File: src/rtl/serial_alu.sv
// Bit-serial ALU: steps one singleALU slice through WIDTH bit positions,
// LSB first, then publishes the assembled result together with NZCV flags.
module serial_alu #(
  parameter int WIDTH = 32
) (
  input  logic             clk,
  input  logic             reset_n,
  input  logic             start,
  input  logic [WIDTH-1:0] a,
  input  logic [WIDTH-1:0] b,
  input  logic [1:0]       ALUControl,
  output logic             busy,
  output logic             done,
  output logic [WIDTH-1:0] Result,
  output logic [3:0]       ALUFlags
);

  localparam int IW = (WIDTH > 1) ? $clog2(WIDTH) : 1;
  localparam logic [IW-1:0] LAST_IDX = IW'(WIDTH - 1);

  typedef enum logic [1:0] {
    IDLE = 2'b00,
    RUN  = 2'b01,
    DONE = 2'b10
  } state_t;

  state_t           state_q;
  logic [WIDTH-1:0] op_a_q;
  logic [WIDTH-1:0] op_b_q;
  logic [1:0]       ctl_q;
  logic [IW-1:0]    idx_q;
  logic             carry_q;
  logic [WIDTH-1:0] acc_q;
  logic             busy_q;
  logic             done_q;
  logic [WIDTH-1:0] result_q;
  logic [3:0]       flags_q;

  logic             slice_res_s;
  logic             slice_cout_s;
  logic [WIDTH-1:0] acc_d;
  logic [3:0]       flags_d;

  // The single 1-bit slice; it only ever sees the currently selected bit.
  singleALU u_slice (
    .a          (op_a_q[idx_q]),
    .b          (op_b_q[idx_q]),
    .carryIn    (carry_q),
    .ALUControl (ctl_q),
    .Result     (slice_res_s),
    .carryOut   (slice_cout_s)
  );

  // Accumulator with the current slice bit merged in, and flags derived from it.
  always_comb begin
    acc_d        = acc_q;
    acc_d[idx_q] = slice_res_s;
    flags_d[3]   = acc_d[WIDTH-1];
    flags_d[2]   = (acc_d == {WIDTH{1'b0}});
    if (ctl_q[1] == 1'b0) begin
      // Arithmetic: carry out of the MSB slice and signed-overflow detection.
      flags_d[1] = slice_cout_s;
      flags_d[0] = (op_a_q[WIDTH-1] ~^ (op_b_q[WIDTH-1] ^ ctl_q[0]))
                 & (op_a_q[WIDTH-1] ^ acc_d[WIDTH-1]);
    end else begin
      flags_d[1] = 1'b0;
      flags_d[0] = 1'b0;
    end
  end

  // Sequencer: IDLE -> RUN (WIDTH bit steps) -> DONE -> IDLE, all outputs registered.
  always_ff @(posedge clk) begin
    if (!reset_n) begin
      state_q  <= IDLE;
      op_a_q   <= {WIDTH{1'b0}};
      op_b_q   <= {WIDTH{1'b0}};
      ctl_q    <= 2'b00;
      idx_q    <= {IW{1'b0}};
      carry_q  <= 1'b0;
      acc_q    <= {WIDTH{1'b0}};
      busy_q   <= 1'b0;
      done_q   <= 1'b0;
      result_q <= {WIDTH{1'b0}};
      flags_q  <= 4'b0000;
    end else begin
      case (state_q)
        IDLE: begin
          done_q <= 1'b0;
          if (start) begin
            op_a_q  <= a;
            op_b_q  <= b;
            ctl_q   <= ALUControl;
            idx_q   <= {IW{1'b0}};
            // Subtract seeds the +1 of the two's complement through carry-in.
            carry_q <= ALUControl[0];
            acc_q   <= {WIDTH{1'b0}};
            busy_q  <= 1'b1;
            state_q <= RUN;
          end else begin
            busy_q  <= 1'b0;
          end
        end
        RUN: begin
          acc_q   <= acc_d;
          carry_q <= slice_cout_s;
          if (idx_q == LAST_IDX) begin
            // Last bit: publish the complete word; idx is not advanced past the top.
            result_q <= acc_d;
            flags_q  <= flags_d;
            done_q   <= 1'b1;
            state_q  <= DONE;
          end else begin
            idx_q <= idx_q + {{(IW-1){1'b0}}, 1'b1};
          end
        end
        DONE: begin
          // start is deliberately ignored here; a new op is only taken from IDLE.
          done_q  <= 1'b0;
          busy_q  <= 1'b0;
          state_q <= IDLE;
        end
        default: begin
          done_q  <= 1'b0;
          busy_q  <= 1'b0;
          state_q <= IDLE;
        end
      endcase
    end
  end

  assign busy     = busy_q;
  assign done     = done_q;
  assign Result   = result_q;
  assign ALUFlags = flags_q;

endmodule

// 1-bit ALU slice: add/sub (b inverted for sub), AND, OR.
module singleALU (
  input  logic       a,
  input  logic       b,
  input  logic       carryIn,
  input  logic [1:0] ALUControl,
  output logic       Result,
  output logic       carryOut
);

  logic b_eff_s;

  // Full adder on the (optionally inverted) b operand plus the logic-op mux.
  always_comb begin
    b_eff_s  = b ^ ALUControl[0];
    carryOut = (a & b_eff_s) | (a & carryIn) | (b_eff_s & carryIn);
    case (ALUControl)
      2'b00:   Result = a ^ b_eff_s ^ carryIn;
      2'b01:   Result = a ^ b_eff_s ^ carryIn;
      2'b10:   Result = a & b;
      2'b11:   Result = a | b;
      default: Result = 1'b0;
    endcase
  end

endmodule

File: config.mk
export PLATFORM = ihp-sg13g2
export DESIGN_NAME = serial_alu
export DESIGN_NICKNAME = d
export VERILOG_FILES = /design/src/rtl/serial_alu.sv
export SDC_FILE = /design/constraint.sdc
export NUM_CORES = 1
export LEC_CHECK = 0
export ABC_AREA = 1
export BUFFER_PORTS_ARGS = -buffer_cell sg13g2_buf_4
export CELL_PAD_IN_SITES_DETAIL_PLACEMENT = 0
export CELL_PAD_IN_SITES_GLOBAL_PLACEMENT = 1
export CORE_MARGIN = 20
export CORE_UTILIZATION = 49
export DETAILED_ROUTE_END_ITERATION = 10
export PLACE_DENSITY = 0.95
export SETUP_SLACK_MARGIN = 0.02
export SYNTH_ARGS = -nofsm -noshare
export SYNTH_HDL_FRONTEND = slang
export SYNTH_SLANG_ARGS = --single-unit
File: constraint.sdc
create_clock -name clk -period 6.05 [get_ports clk]
set_clock_uncertainty 0.2 [all_clocks]
set_input_delay 1.21 -clock clk [delete_from_list [all_inputs] [get_ports clk]]
set_output_delay 1.21 -clock clk [all_outputs]
set_load 0.02 [all_outputs]
File: ihp-sg13g2_excerpts/config.mk
# Some lines of ihp-sg13g2/config.mk
# A value set with ?= is a default, which the design's own settings replace.
export DONT_USE_CELLS += \
sg13g2_lgcp_1 \
sg13g2_sighold \
sg13g2_slgcp_1 \
sg13g2_dfrbp_2
export MIN_ROUTING_LAYER    ?= Metal2
export MAX_ROUTING_LAYER    ?= Metal5
File: ihp-sg13g2_excerpts/tech.lef
# Some lines of ihp-sg13g2/lef/sg13g2_tech.lef
LAYER Metal1
  TYPE ROUTING ;
  DIRECTION HORIZONTAL ;
  PITCH 0.42 ;
  WIDTH 0.16 ;
END Metal1
LAYER Metal2
  TYPE ROUTING ;
  DIRECTION VERTICAL ;
  PITCH 0.48 ;
  WIDTH 0.20 ;
END Metal2
LAYER Metal3
  TYPE ROUTING ;
  DIRECTION HORIZONTAL ;
  PITCH 0.42 ;
  WIDTH 0.20 ;
END Metal3
LAYER Metal4
  TYPE ROUTING ;
  DIRECTION VERTICAL ;
  PITCH 0.48 ;
  WIDTH 0.20 ;
END Metal4
LAYER Metal5
  TYPE ROUTING ;
  DIRECTION HORIZONTAL ;
  PITCH 0.42 ;
  WIDTH 0.20 ;
END Metal5
# Some lines of ihp-sg13g2/lef/sg13g2_stdcell.lef
SITE CoreSite
  CLASS CORE ;
  SIZE 0.48 BY 3.78 ;
END CoreSite
File: ihp-sg13g2_excerpts/setRC.tcl
# Some lines of ihp-sg13g2/setRC.tcl
# Resistance in kohm and capacitance in pF, per um of wire. Final timing uses extracted values instead.
set_layer_rc -layer Metal2 -resistance 2.53519E-03 -capacitance 1.69121E-04
set_layer_rc -layer Metal3 -resistance 1.54329E-03 -capacitance 1.82832E-04
set_layer_rc -layer Metal4 -resistance 6.31424E-04 -capacitance 1.66454E-04
set_layer_rc -layer Metal5 -resistance 6.84051E-04 -capacitance 8.57431E-05
set_wire_rc -signal -resistance 2.07259E-03 -capacitance 1.73072E-04
set_wire_rc -clock -resistance 2.48603E-03 -capacitance 1.44812E-04
File: ihp-sg13g2_excerpts/cells.lib
/* Excerpt of the cell library that the flow read, with its values unchanged. Cells: for some kinds
   of gate, the type with the most instances after synthesis. Some cells of the worst setup path
   after synthesis are included. Some of that path's arcs have their delay table, with only the
   index points near the path's slews and loads. Of an arc's conditions, only those that set its
   delay on the path are kept. Further tables are examples, with their first few index points only.
   Other cells, attributes and tables are omitted. */
/* ihp-sg13g2/lib/sg13g2_stdcell_typ_1p20V_25C.lib */
library (sg13g2_stdcell_typ_1p20V_25C) {
  delay_model : table_lookup;
  capacitive_load_unit (1,pf);
  leakage_power_unit : "1pW";
  time_unit : "1ns";
  voltage_unit : "1V";
  nom_temperature : 25;
  nom_voltage : 1.2;
  operating_conditions (sg13g2_stdcell_typ_1p20V_25C) {
    process : 1;
    temperature : 25;
    voltage : 1.2;
  }
  lu_table_template (TIMING_DELAY_7x7ds1) {
    variable_1 : input_net_transition;
    variable_2 : total_output_net_capacitance;
  }
  power_lut_template (passive_POWER_7x1ds1) {
    variable_1 : input_transition_time;
  }
  cell (sg13g2_a21o_1) {
    area : 12.7008;
    pin (X) {
      direction : "output";
      function : "((A1*A2)+B1)";
      timing () {
        related_pin : "B1";
        timing_sense : positive_unate;
        timing_type : combinational;
        when : "(A1 * !A2)";
        cell_fall (TIMING_DELAY_7x7ds1) {
          index_1 ("0.0186, 0.0966");
          index_2 ("0.001, 0.0234");
          values ( \
            "0.0901402, 0.154753", \
            "0.12255, 0.187535" \
          );
        }
      }
    }
    pin (A1) {
      direction : "input";
      capacitance : 0.00271758;
    }
    pin (A2) {
      direction : "input";
      capacitance : 0.00280734;
    }
    pin (B1) {
      direction : "input";
      capacitance : 0.00263163;
    }
  }
  cell (sg13g2_buf_1) {
    area : 7.2576;
    pin (X) {
      direction : "output";
      function : "A";
      timing () {
        related_pin : "A";
        timing_sense : positive_unate;
        timing_type : combinational;
        cell_fall (TIMING_DELAY_7x7ds1) {
          index_1 ("0.0186, 0.0966");
          index_2 ("0.001, 0.0234, 0.039");
          values ( \
            "0.0526983, 0.107891, 0.142774", \
            "0.0854813, 0.142136, 0.177085" \
          );
        }
      }
    }
    pin (A) {
      direction : "input";
      capacitance : 0.00226339;
    }
  }
  cell (sg13g2_dfrbpq_1) {
    area : 48.9888;
    cell_leakage_power : 510.516;
    pin (Q) {
      direction : "output";
      function : "IQ";
    }
    pin (CLK) {
      direction : "input";
      capacitance : 0.00276968;
      internal_power () {
        rise_power (passive_POWER_7x1ds1) {
          index_1 ("0.0186, 0.0966");
          values ( \
            "0.0110468, 0.0106605" \
          );
        }
      }
    }
    pin (D) {
      direction : "input";
      capacitance : 0.00141962;
    }
    pin (RESET_B) {
      direction : "input";
      capacitance : 0.00508666;
    }
    ff (IQ,IQN) {
      clear : "RESET_B'";
      clocked_on : "CLK";
      next_state : "D";
    }
  }
  cell (sg13g2_inv_1) {
    area : 5.4432;
    cell_leakage_power : 63.0032;
    pin (Y) {
      direction : "output";
      function : "!(A)";
      timing () {
        related_pin : "A";
        timing_sense : negative_unate;
        timing_type : combinational;
        cell_rise (TIMING_DELAY_7x7ds1) {
          index_1 ("0.0186, 0.0966, 0.174");
          index_2 ("0.001, 0.0234, 0.039");
          values ( \
            "0.0205647, 0.0848969, 0.128137", \
            "0.0398334, 0.127379, 0.172342", \
            "0.0494593, 0.16103, 0.211237" \
          );
        }
      }
    }
    pin (A) {
      direction : "input";
      capacitance : 0.00286745;
    }
  }
  cell (sg13g2_nand2_1) {
    area : 7.2576;
    cell_leakage_power : 81.2456;
    pin (Y) {
      direction : "output";
      function : "!(A*B)";
    }
    pin (A) {
      direction : "input";
      capacitance : 0.00288593;
    }
    pin (B) {
      direction : "input";
      capacitance : 0.00297812;
    }
  }
  cell (sg13g2_nor2_1) {
    area : 7.2576;
    cell_leakage_power : 82.9235;
    pin (Y) {
      direction : "output";
      function : "!(A+B)";
      timing () {
        related_pin : "A";
        timing_sense : negative_unate;
        timing_type : combinational;
        cell_fall (TIMING_DELAY_7x7ds1) {
          index_1 ("0.0186, 0.0966, 0.174");
          index_2 ("0.001, 0.0234");
          values ( \
            "0.025147, 0.0766595", \
            "0.0514367, 0.123247", \
            "0.0665129, 0.158645" \
          );
        }
      }
    }
    pin (A) {
      direction : "input";
      capacitance : 0.00304068;
    }
    pin (B) {
      direction : "input";
      capacitance : 0.00291906;
    }
  }
  cell (sg13g2_o21ai_1) {
    area : 9.072;
    cell_leakage_power : 126.64;
    pin (Y) {
      direction : "output";
      function : "!((A1+A2)*B1)";
    }
    pin (A1) {
      direction : "input";
      capacitance : 0.00337155;
    }
    pin (A2) {
      direction : "input";
      capacitance : 0.0033406;
    }
    pin (B1) {
      direction : "input";
      capacitance : 0.00320963;
    }
  }
}
The excerpt's cells in the synthesized netlist --
Cells by type:
- nand2_1 | number 156, area of all instances 1132.2 µm²
- dfrbpq_1 | number 143, area of all instances 7005.4 µm²
- nor2_1 | number 142, area of all instances 1030.6 µm²
- o21ai_1 | number 139, area of all instances 1261.0 µm²
- inv_1 | number 125, area of all instances 680.4 µm²
- buf_1 | number 43, area of all instances 312.1 µm²
- a21o_1 | number 5, area of all instances 63.5 µm²
- types not in the excerpt (20) | number 244, area of all instances 2572.8 µm²
- total | number 997, area of all instances 14058.0 µm²

Slew, load and delay along the worst setup path after synthesis --
OpenSTA, ideal clock, no wires.
Launch: path kind input port to flip-flop, input arrival 1.2100 ns
Arc by arc:
- inv_1 | arc A -> Y, transitions fall -> rise, input transition 0.0000 ns, fanout 7, load 0.0208 pF, arc delay 0.0680 ns
- nor2_1 | arc A -> Y, transitions rise -> fall, input transition 0.0883 ns, fanout 1, load 0.0022 pF, arc delay 0.0525 ns
- buf_1 | arc A -> X, transitions fall -> fall, input transition 0.0319 ns, fanout 9, load 0.0253 pF, arc delay 0.1179 ns
- inv_1 | arc A -> Y, transitions fall -> rise, input transition 0.0854 ns, fanout 2, load 0.0046 pF, arc delay 0.0506 ns
- buf_1 | arc A -> X, transitions rise -> rise, input transition 0.0401 ns, fanout 10, load 0.0342 pF, arc delay 0.1548 ns
- nor2_1 | arc A -> Y, transitions rise -> fall, input transition 0.1472 ns, fanout 2, load 0.0040 pF, arc delay 0.0727 ns
- a21o_1 | arc B1 -> X, transitions fall -> fall, input transition 0.0472 ns, fanout 1, load 0.0014 pF, arc delay 0.1032 ns
End of the path: arrival time 1.8297 ns, data required time 5.7309 ns, slack 3.9013 ns

==> impl.org <==
** Timing
- Max-fanout violation count :: 1
- The worst path uses 50.9% of the clock period.
- The max-slew violation total from the final report was 0.
- Hold violation total from the final report :: 0
- Relative slew slack :: 82.5%
- Based on the critical path, the design can be clocked at up to about 320 MHz.
- After layout, the worst setup slack is ~3.0 ns.
- Unrepaired setup endpoints after global routing :: no
- Setup violations remaining at the end of the flow were counted as 0.
- Final min period :: between 3 and 4 ns
- Post-Route Setup TNS :: 0 ns
- For the pin with the worst max-slew slack, the measured transition is ~0.44 ns.

** Detailed routing
- Using the TritonRoute via totals, the vias-per-cell ratio works out to 5.32.
- Dividing the detail-routed wire length by the instance count gives about 22 µm.
- The detailed router placed roughly 7000 vias in this run.
- Number of detailed-route iterations in the first pass :: 5
- In the routed design, unresolved DRC markers number 0.
- Metal3 wire length :: roughly 14000 µm
- Summed over all nets, wire length on Metal4 after detailed routing comes to ~670 µm.
- Antenna-violating nets left :: 0
- The detailed router put a total of 14900 µm of wire on Metal2.
- Number of DRC markers in iteration 0 :: approximately 240
- After detailed routing, the total wire length is about 29000 µm.

** Setup path
- Capture point of the critical path :: ALUFlags[2]
- Critical Path Sink Type :: flop
- For this run, the slowest stage of the critical path takes roughly 0.24 ns.
- Critical path fanouts, max :: 8
- Data arrival, critical path :: about 3.1 ns
- In this run the critical register-to-register path is launched from idx_q[0].
- Data on the critical path is required at its endpoint by ~6 ns.
- The setup check on the worst reg-to-reg path leaves a slack of slightly below 3 ns.
- Critical Path Slowest Stage Cell :: sg13g2_buf_1
- By instance count, the cell type seen most on the critical path is sg13g2_nand2_1.
- List of cells traversed by the critical path :: buf_1 -> buf_1 -> nor2_2 -> buf_1 -> nand2_1 -> nand2_1 -> nor2_1 -> nor2_2 -> inv_1 -> nand2_1 -> nor2_2 -> nand3_1 -> nand2_1 -> nand2_1 -> nand3_1 -> buf_1 -> nand3_1 -> nand2b_1 -> nand2_1 -> nor2_1 -> nand2_1 -> nor2_1 -> nand3_1 -> a21oi_1
- The setup path with the least slack is of type flop to flop.
- Startpoint of the worst setup timing path :: idx_q[0]
- Category of the worst setup path launch point :: flop
- R2R Path End :: ALUFlags[2]
- Counting cells, the worst reg-to-reg path comes to 24.

** Synthesis
- In this run the cell area of the synthesized design comes to about 14000 µm².
- Syn_area_per_cell :: 14.1 µm²
- Main combinational cell family by area after synthesis :: simple AND/OR/NAND/NOR gates
- Cell type with the highest aggregate area in the netlist :: sg13g2_dfrbpq_1
- The top cell type by area accounts for 49.8% of the synthesized area.
- Sorting the synthesized cells by how often they occur yields sg13g2_nand2_1, sg13g2_dfrbpq_1, sg13g2_nor2_1, sg13g2_o21ai_1, sg13g2_inv_1.
- Multiplexer share of the synthesized area :: 0%
- The synthesized netlist devotes around 17% of its cell area to compound gates.
- Most frequently used cell type in the post-synthesis netlist :: sg13g2_nand2_1
- Synthesis handed over a netlist of roughly 1000 instances.
- For this run, the number of Yosys warnings is 1.
- XOR/XNOR Fraction of Synth Area :: less than 1%
- Simple-gate area share of the yosys netlist :: between 20% and 30%
- Largest cells by area after synthesis :: sg13g2_dfrbpq_1, sg13g2_o21ai_1, sg13g2_nand2_1
- The most used flip-flop cell after synthesis is sg13g2_dfrbpq_1.
- The share of the Yosys chip area taken by registers is 49.8%.
- Number of different library cells in the post-synthesis netlist :: 27
- Flip-flop and latch count after synthesis :: 143

** Clock network
- In this run the number of H-tree levels came out at 5.
- In this run, post-CTS hold repair placed 0 buffers.
- Skew-Pair Late Insertion Delay :: ~0.37 ns
- TritonCTS built the clock tree.
- Post-CTS timing repair inserted 0 buffers for setup.
- After clock tree synthesis, the repair step resized 0 gates.
- CTS placed an instance of sg13g2_buf_8 at the clock tree root.
- In this run the deepest clock path goes through 3 buffers.
- The clock net in this run drives a total of 143 sinks.
- TritonCTS Buffers :: just under 50
- Clock slew at reported path FFs :: 0.03 ns

** Die
- Initial core utilization :: around 50%
- In this run the standard cell core region covers 28100 µm².
- Floorplan die width :: roughly 210 µm
- Boundary Pins :: ~110
- During tapcell insertion the tool placed 0 well taps.
- The floorplan step defined a die boundary enclosing ~44000 µm².
- Core Rows :: 44
- Die height :: approximately 210 µm

** Power
- Max IR drop VDD :: between 2000 and 3000 µV
- Dividing total power by cell area gives a power density of approximately 150 nW/µm².
- Summed over all cells, the static leakage comes to 724 nW.

** Global route
- GRT Util Overall :: around 9.1%
- Global-route wire length before repair :: approximately 47000 µm
- The number of global-route vias before repair is between 7000 and 8000.
- Antenna violations before repair :: 0
- Entering global routing, the biggest net connects 17 pins.
- Overflow left after global routing :: 0

** Cells and area
- Share of final-layout standard cells stronger than drive strength 1 :: approximately 15%
- After filler insertion, the fill cell instance count of the layout stands at 1518.
- Synthesis-to-finish area growth :: 28.9%
- The number of antenna diodes in the final layout is 0.
- Utilization after layout :: ~64%
- Layout Nets :: between 1000 and 1500

** Job
- Across the run, the number of max-cap violations was 0.

** Place
- Setup slack after placement :: roughly 3.1 ns
- Summed over all nets, the half-perimeter wirelength after detailed placement is between 20000 and 25000 µm.
- Weighted congestion reported at the end of routability-driven placement :: between 0.5 and 0.6
- Port buffering added approximately 110 buffers.

** Min path
- Min-Delay Path Class :: flop to flop
- The startpoint identified for the worst hold timing path is acc_q[25].

** Status
- The checks that failed: max-fanout violations.
- The flow ran to the end, but the final reports show violations.
[stage by stage]
stage,instance area (µm²),hold WS (ns),std cells,power [mW]
after CTS,18100,0.0872,1326,2.64
after floorplan,15100,0.0658,1139,1.45
after global routing,18100,0.101,1326,2.71
after detailed placement,16500,0.0789,1262,1.51
after global placement,16500,0.0756,1262,1.50
final,18100,0.0874,1326,2.63
[layout make-up]
| cell class | count | area, µm² | share of cell area, % |
|---|---|---|---|
| flip-flops and latches | 143 | 7010 | 38.7 |
| tie cells | 143 | 1040 | 5.73 |
| clock inverters | 15 | 81.6 | 0.451 |
| clock buffers | 49 | 1500 | 8.30 |
| multi-input cells | 668 | 5690 | 31.4 |
| repair buffers | 180 | 2080 | 11.5 |
| inverters | 128 | 728 | 4.02 |
[cell usage in the layout, fill, tap and decap left out, types with 10 or more instances in the layout]
cell             instances
sg13g2_nor2_2           18
sg13g2_inv_1           140
sg13g2_buf_16           16
sg13g2_tiehi           143
sg13g2_buf_1            74
sg13g2_dfrbpq_1        143
sg13g2_nor2_1          142
sg13g2_nand2b_2         10
sg13g2_buf_8            33
sg13g2_nand3_1          38
sg13g2_buf_4           106
sg13g2_nand2_1         156
sg13g2_a21oi_1         113
sg13g2_o21ai_1         139
[how the worst min path moves through the flow]
stage | to | slack (ns) | cells after the start
final | acc_q[25] | 0.09 | 2
after global routing | acc_q[25] | 0.10 | 2
after CTS | acc_q[25] | 0.09 | 2
after detailed placement | acc_q[25] | 0.08 | 2
after global placement | acc_q[25] | 0.08 | 2
after floorplan | acc_q[11] | 0.07 | 2
[metal layers]
| metal | vias up | part of all wire (%) | track usage [%] |
|---|---|---|---|
| Metal1 | 3795 | - | - |
| Metal2 | 3144 | 51 | 21.8 |
| Metal3 | 107 | 47 | 15.3 |
| Metal4 | 2 | 2.3 | 0 |
| Metal5 | - | 0.098 | 0 |
[registers in the layout, indices dropped and copies added (netlist names)]
name	cells
acc_q	32
carry_q	1
op_b_q	32
done	1
busy	1
ctl_q	2
state_q	2
Result	32
idx_q	5
ALUFlags	3
op_a_q	32
[critical path: cells and delay by family (launching register included)]
kind	cells	cell delay, ns
compound gates	1	0.07
buf+inv	5	0.86
flops	1	0.22
simple gates	18	1.60
[power by group]
group / internal (mW) / switching (mW)
clock network: 0.791 / 0.343
registers: 1.32 / 0.0139
logic: 0.0577 / 0.106
total: 2.17 / 0.463
[logic make-up (layout without fill, tap and decap cells)]
group	Yosys count	after routing
AND/OR/NAND/NOR	403	403
AO/OA/AOI/OAI	261	261
buffers and inverters	185	372
flip-flops	143	143
XOR/XNOR	4	4
other	1	143
Note: power is estimated with default switching activity, not from simulation.
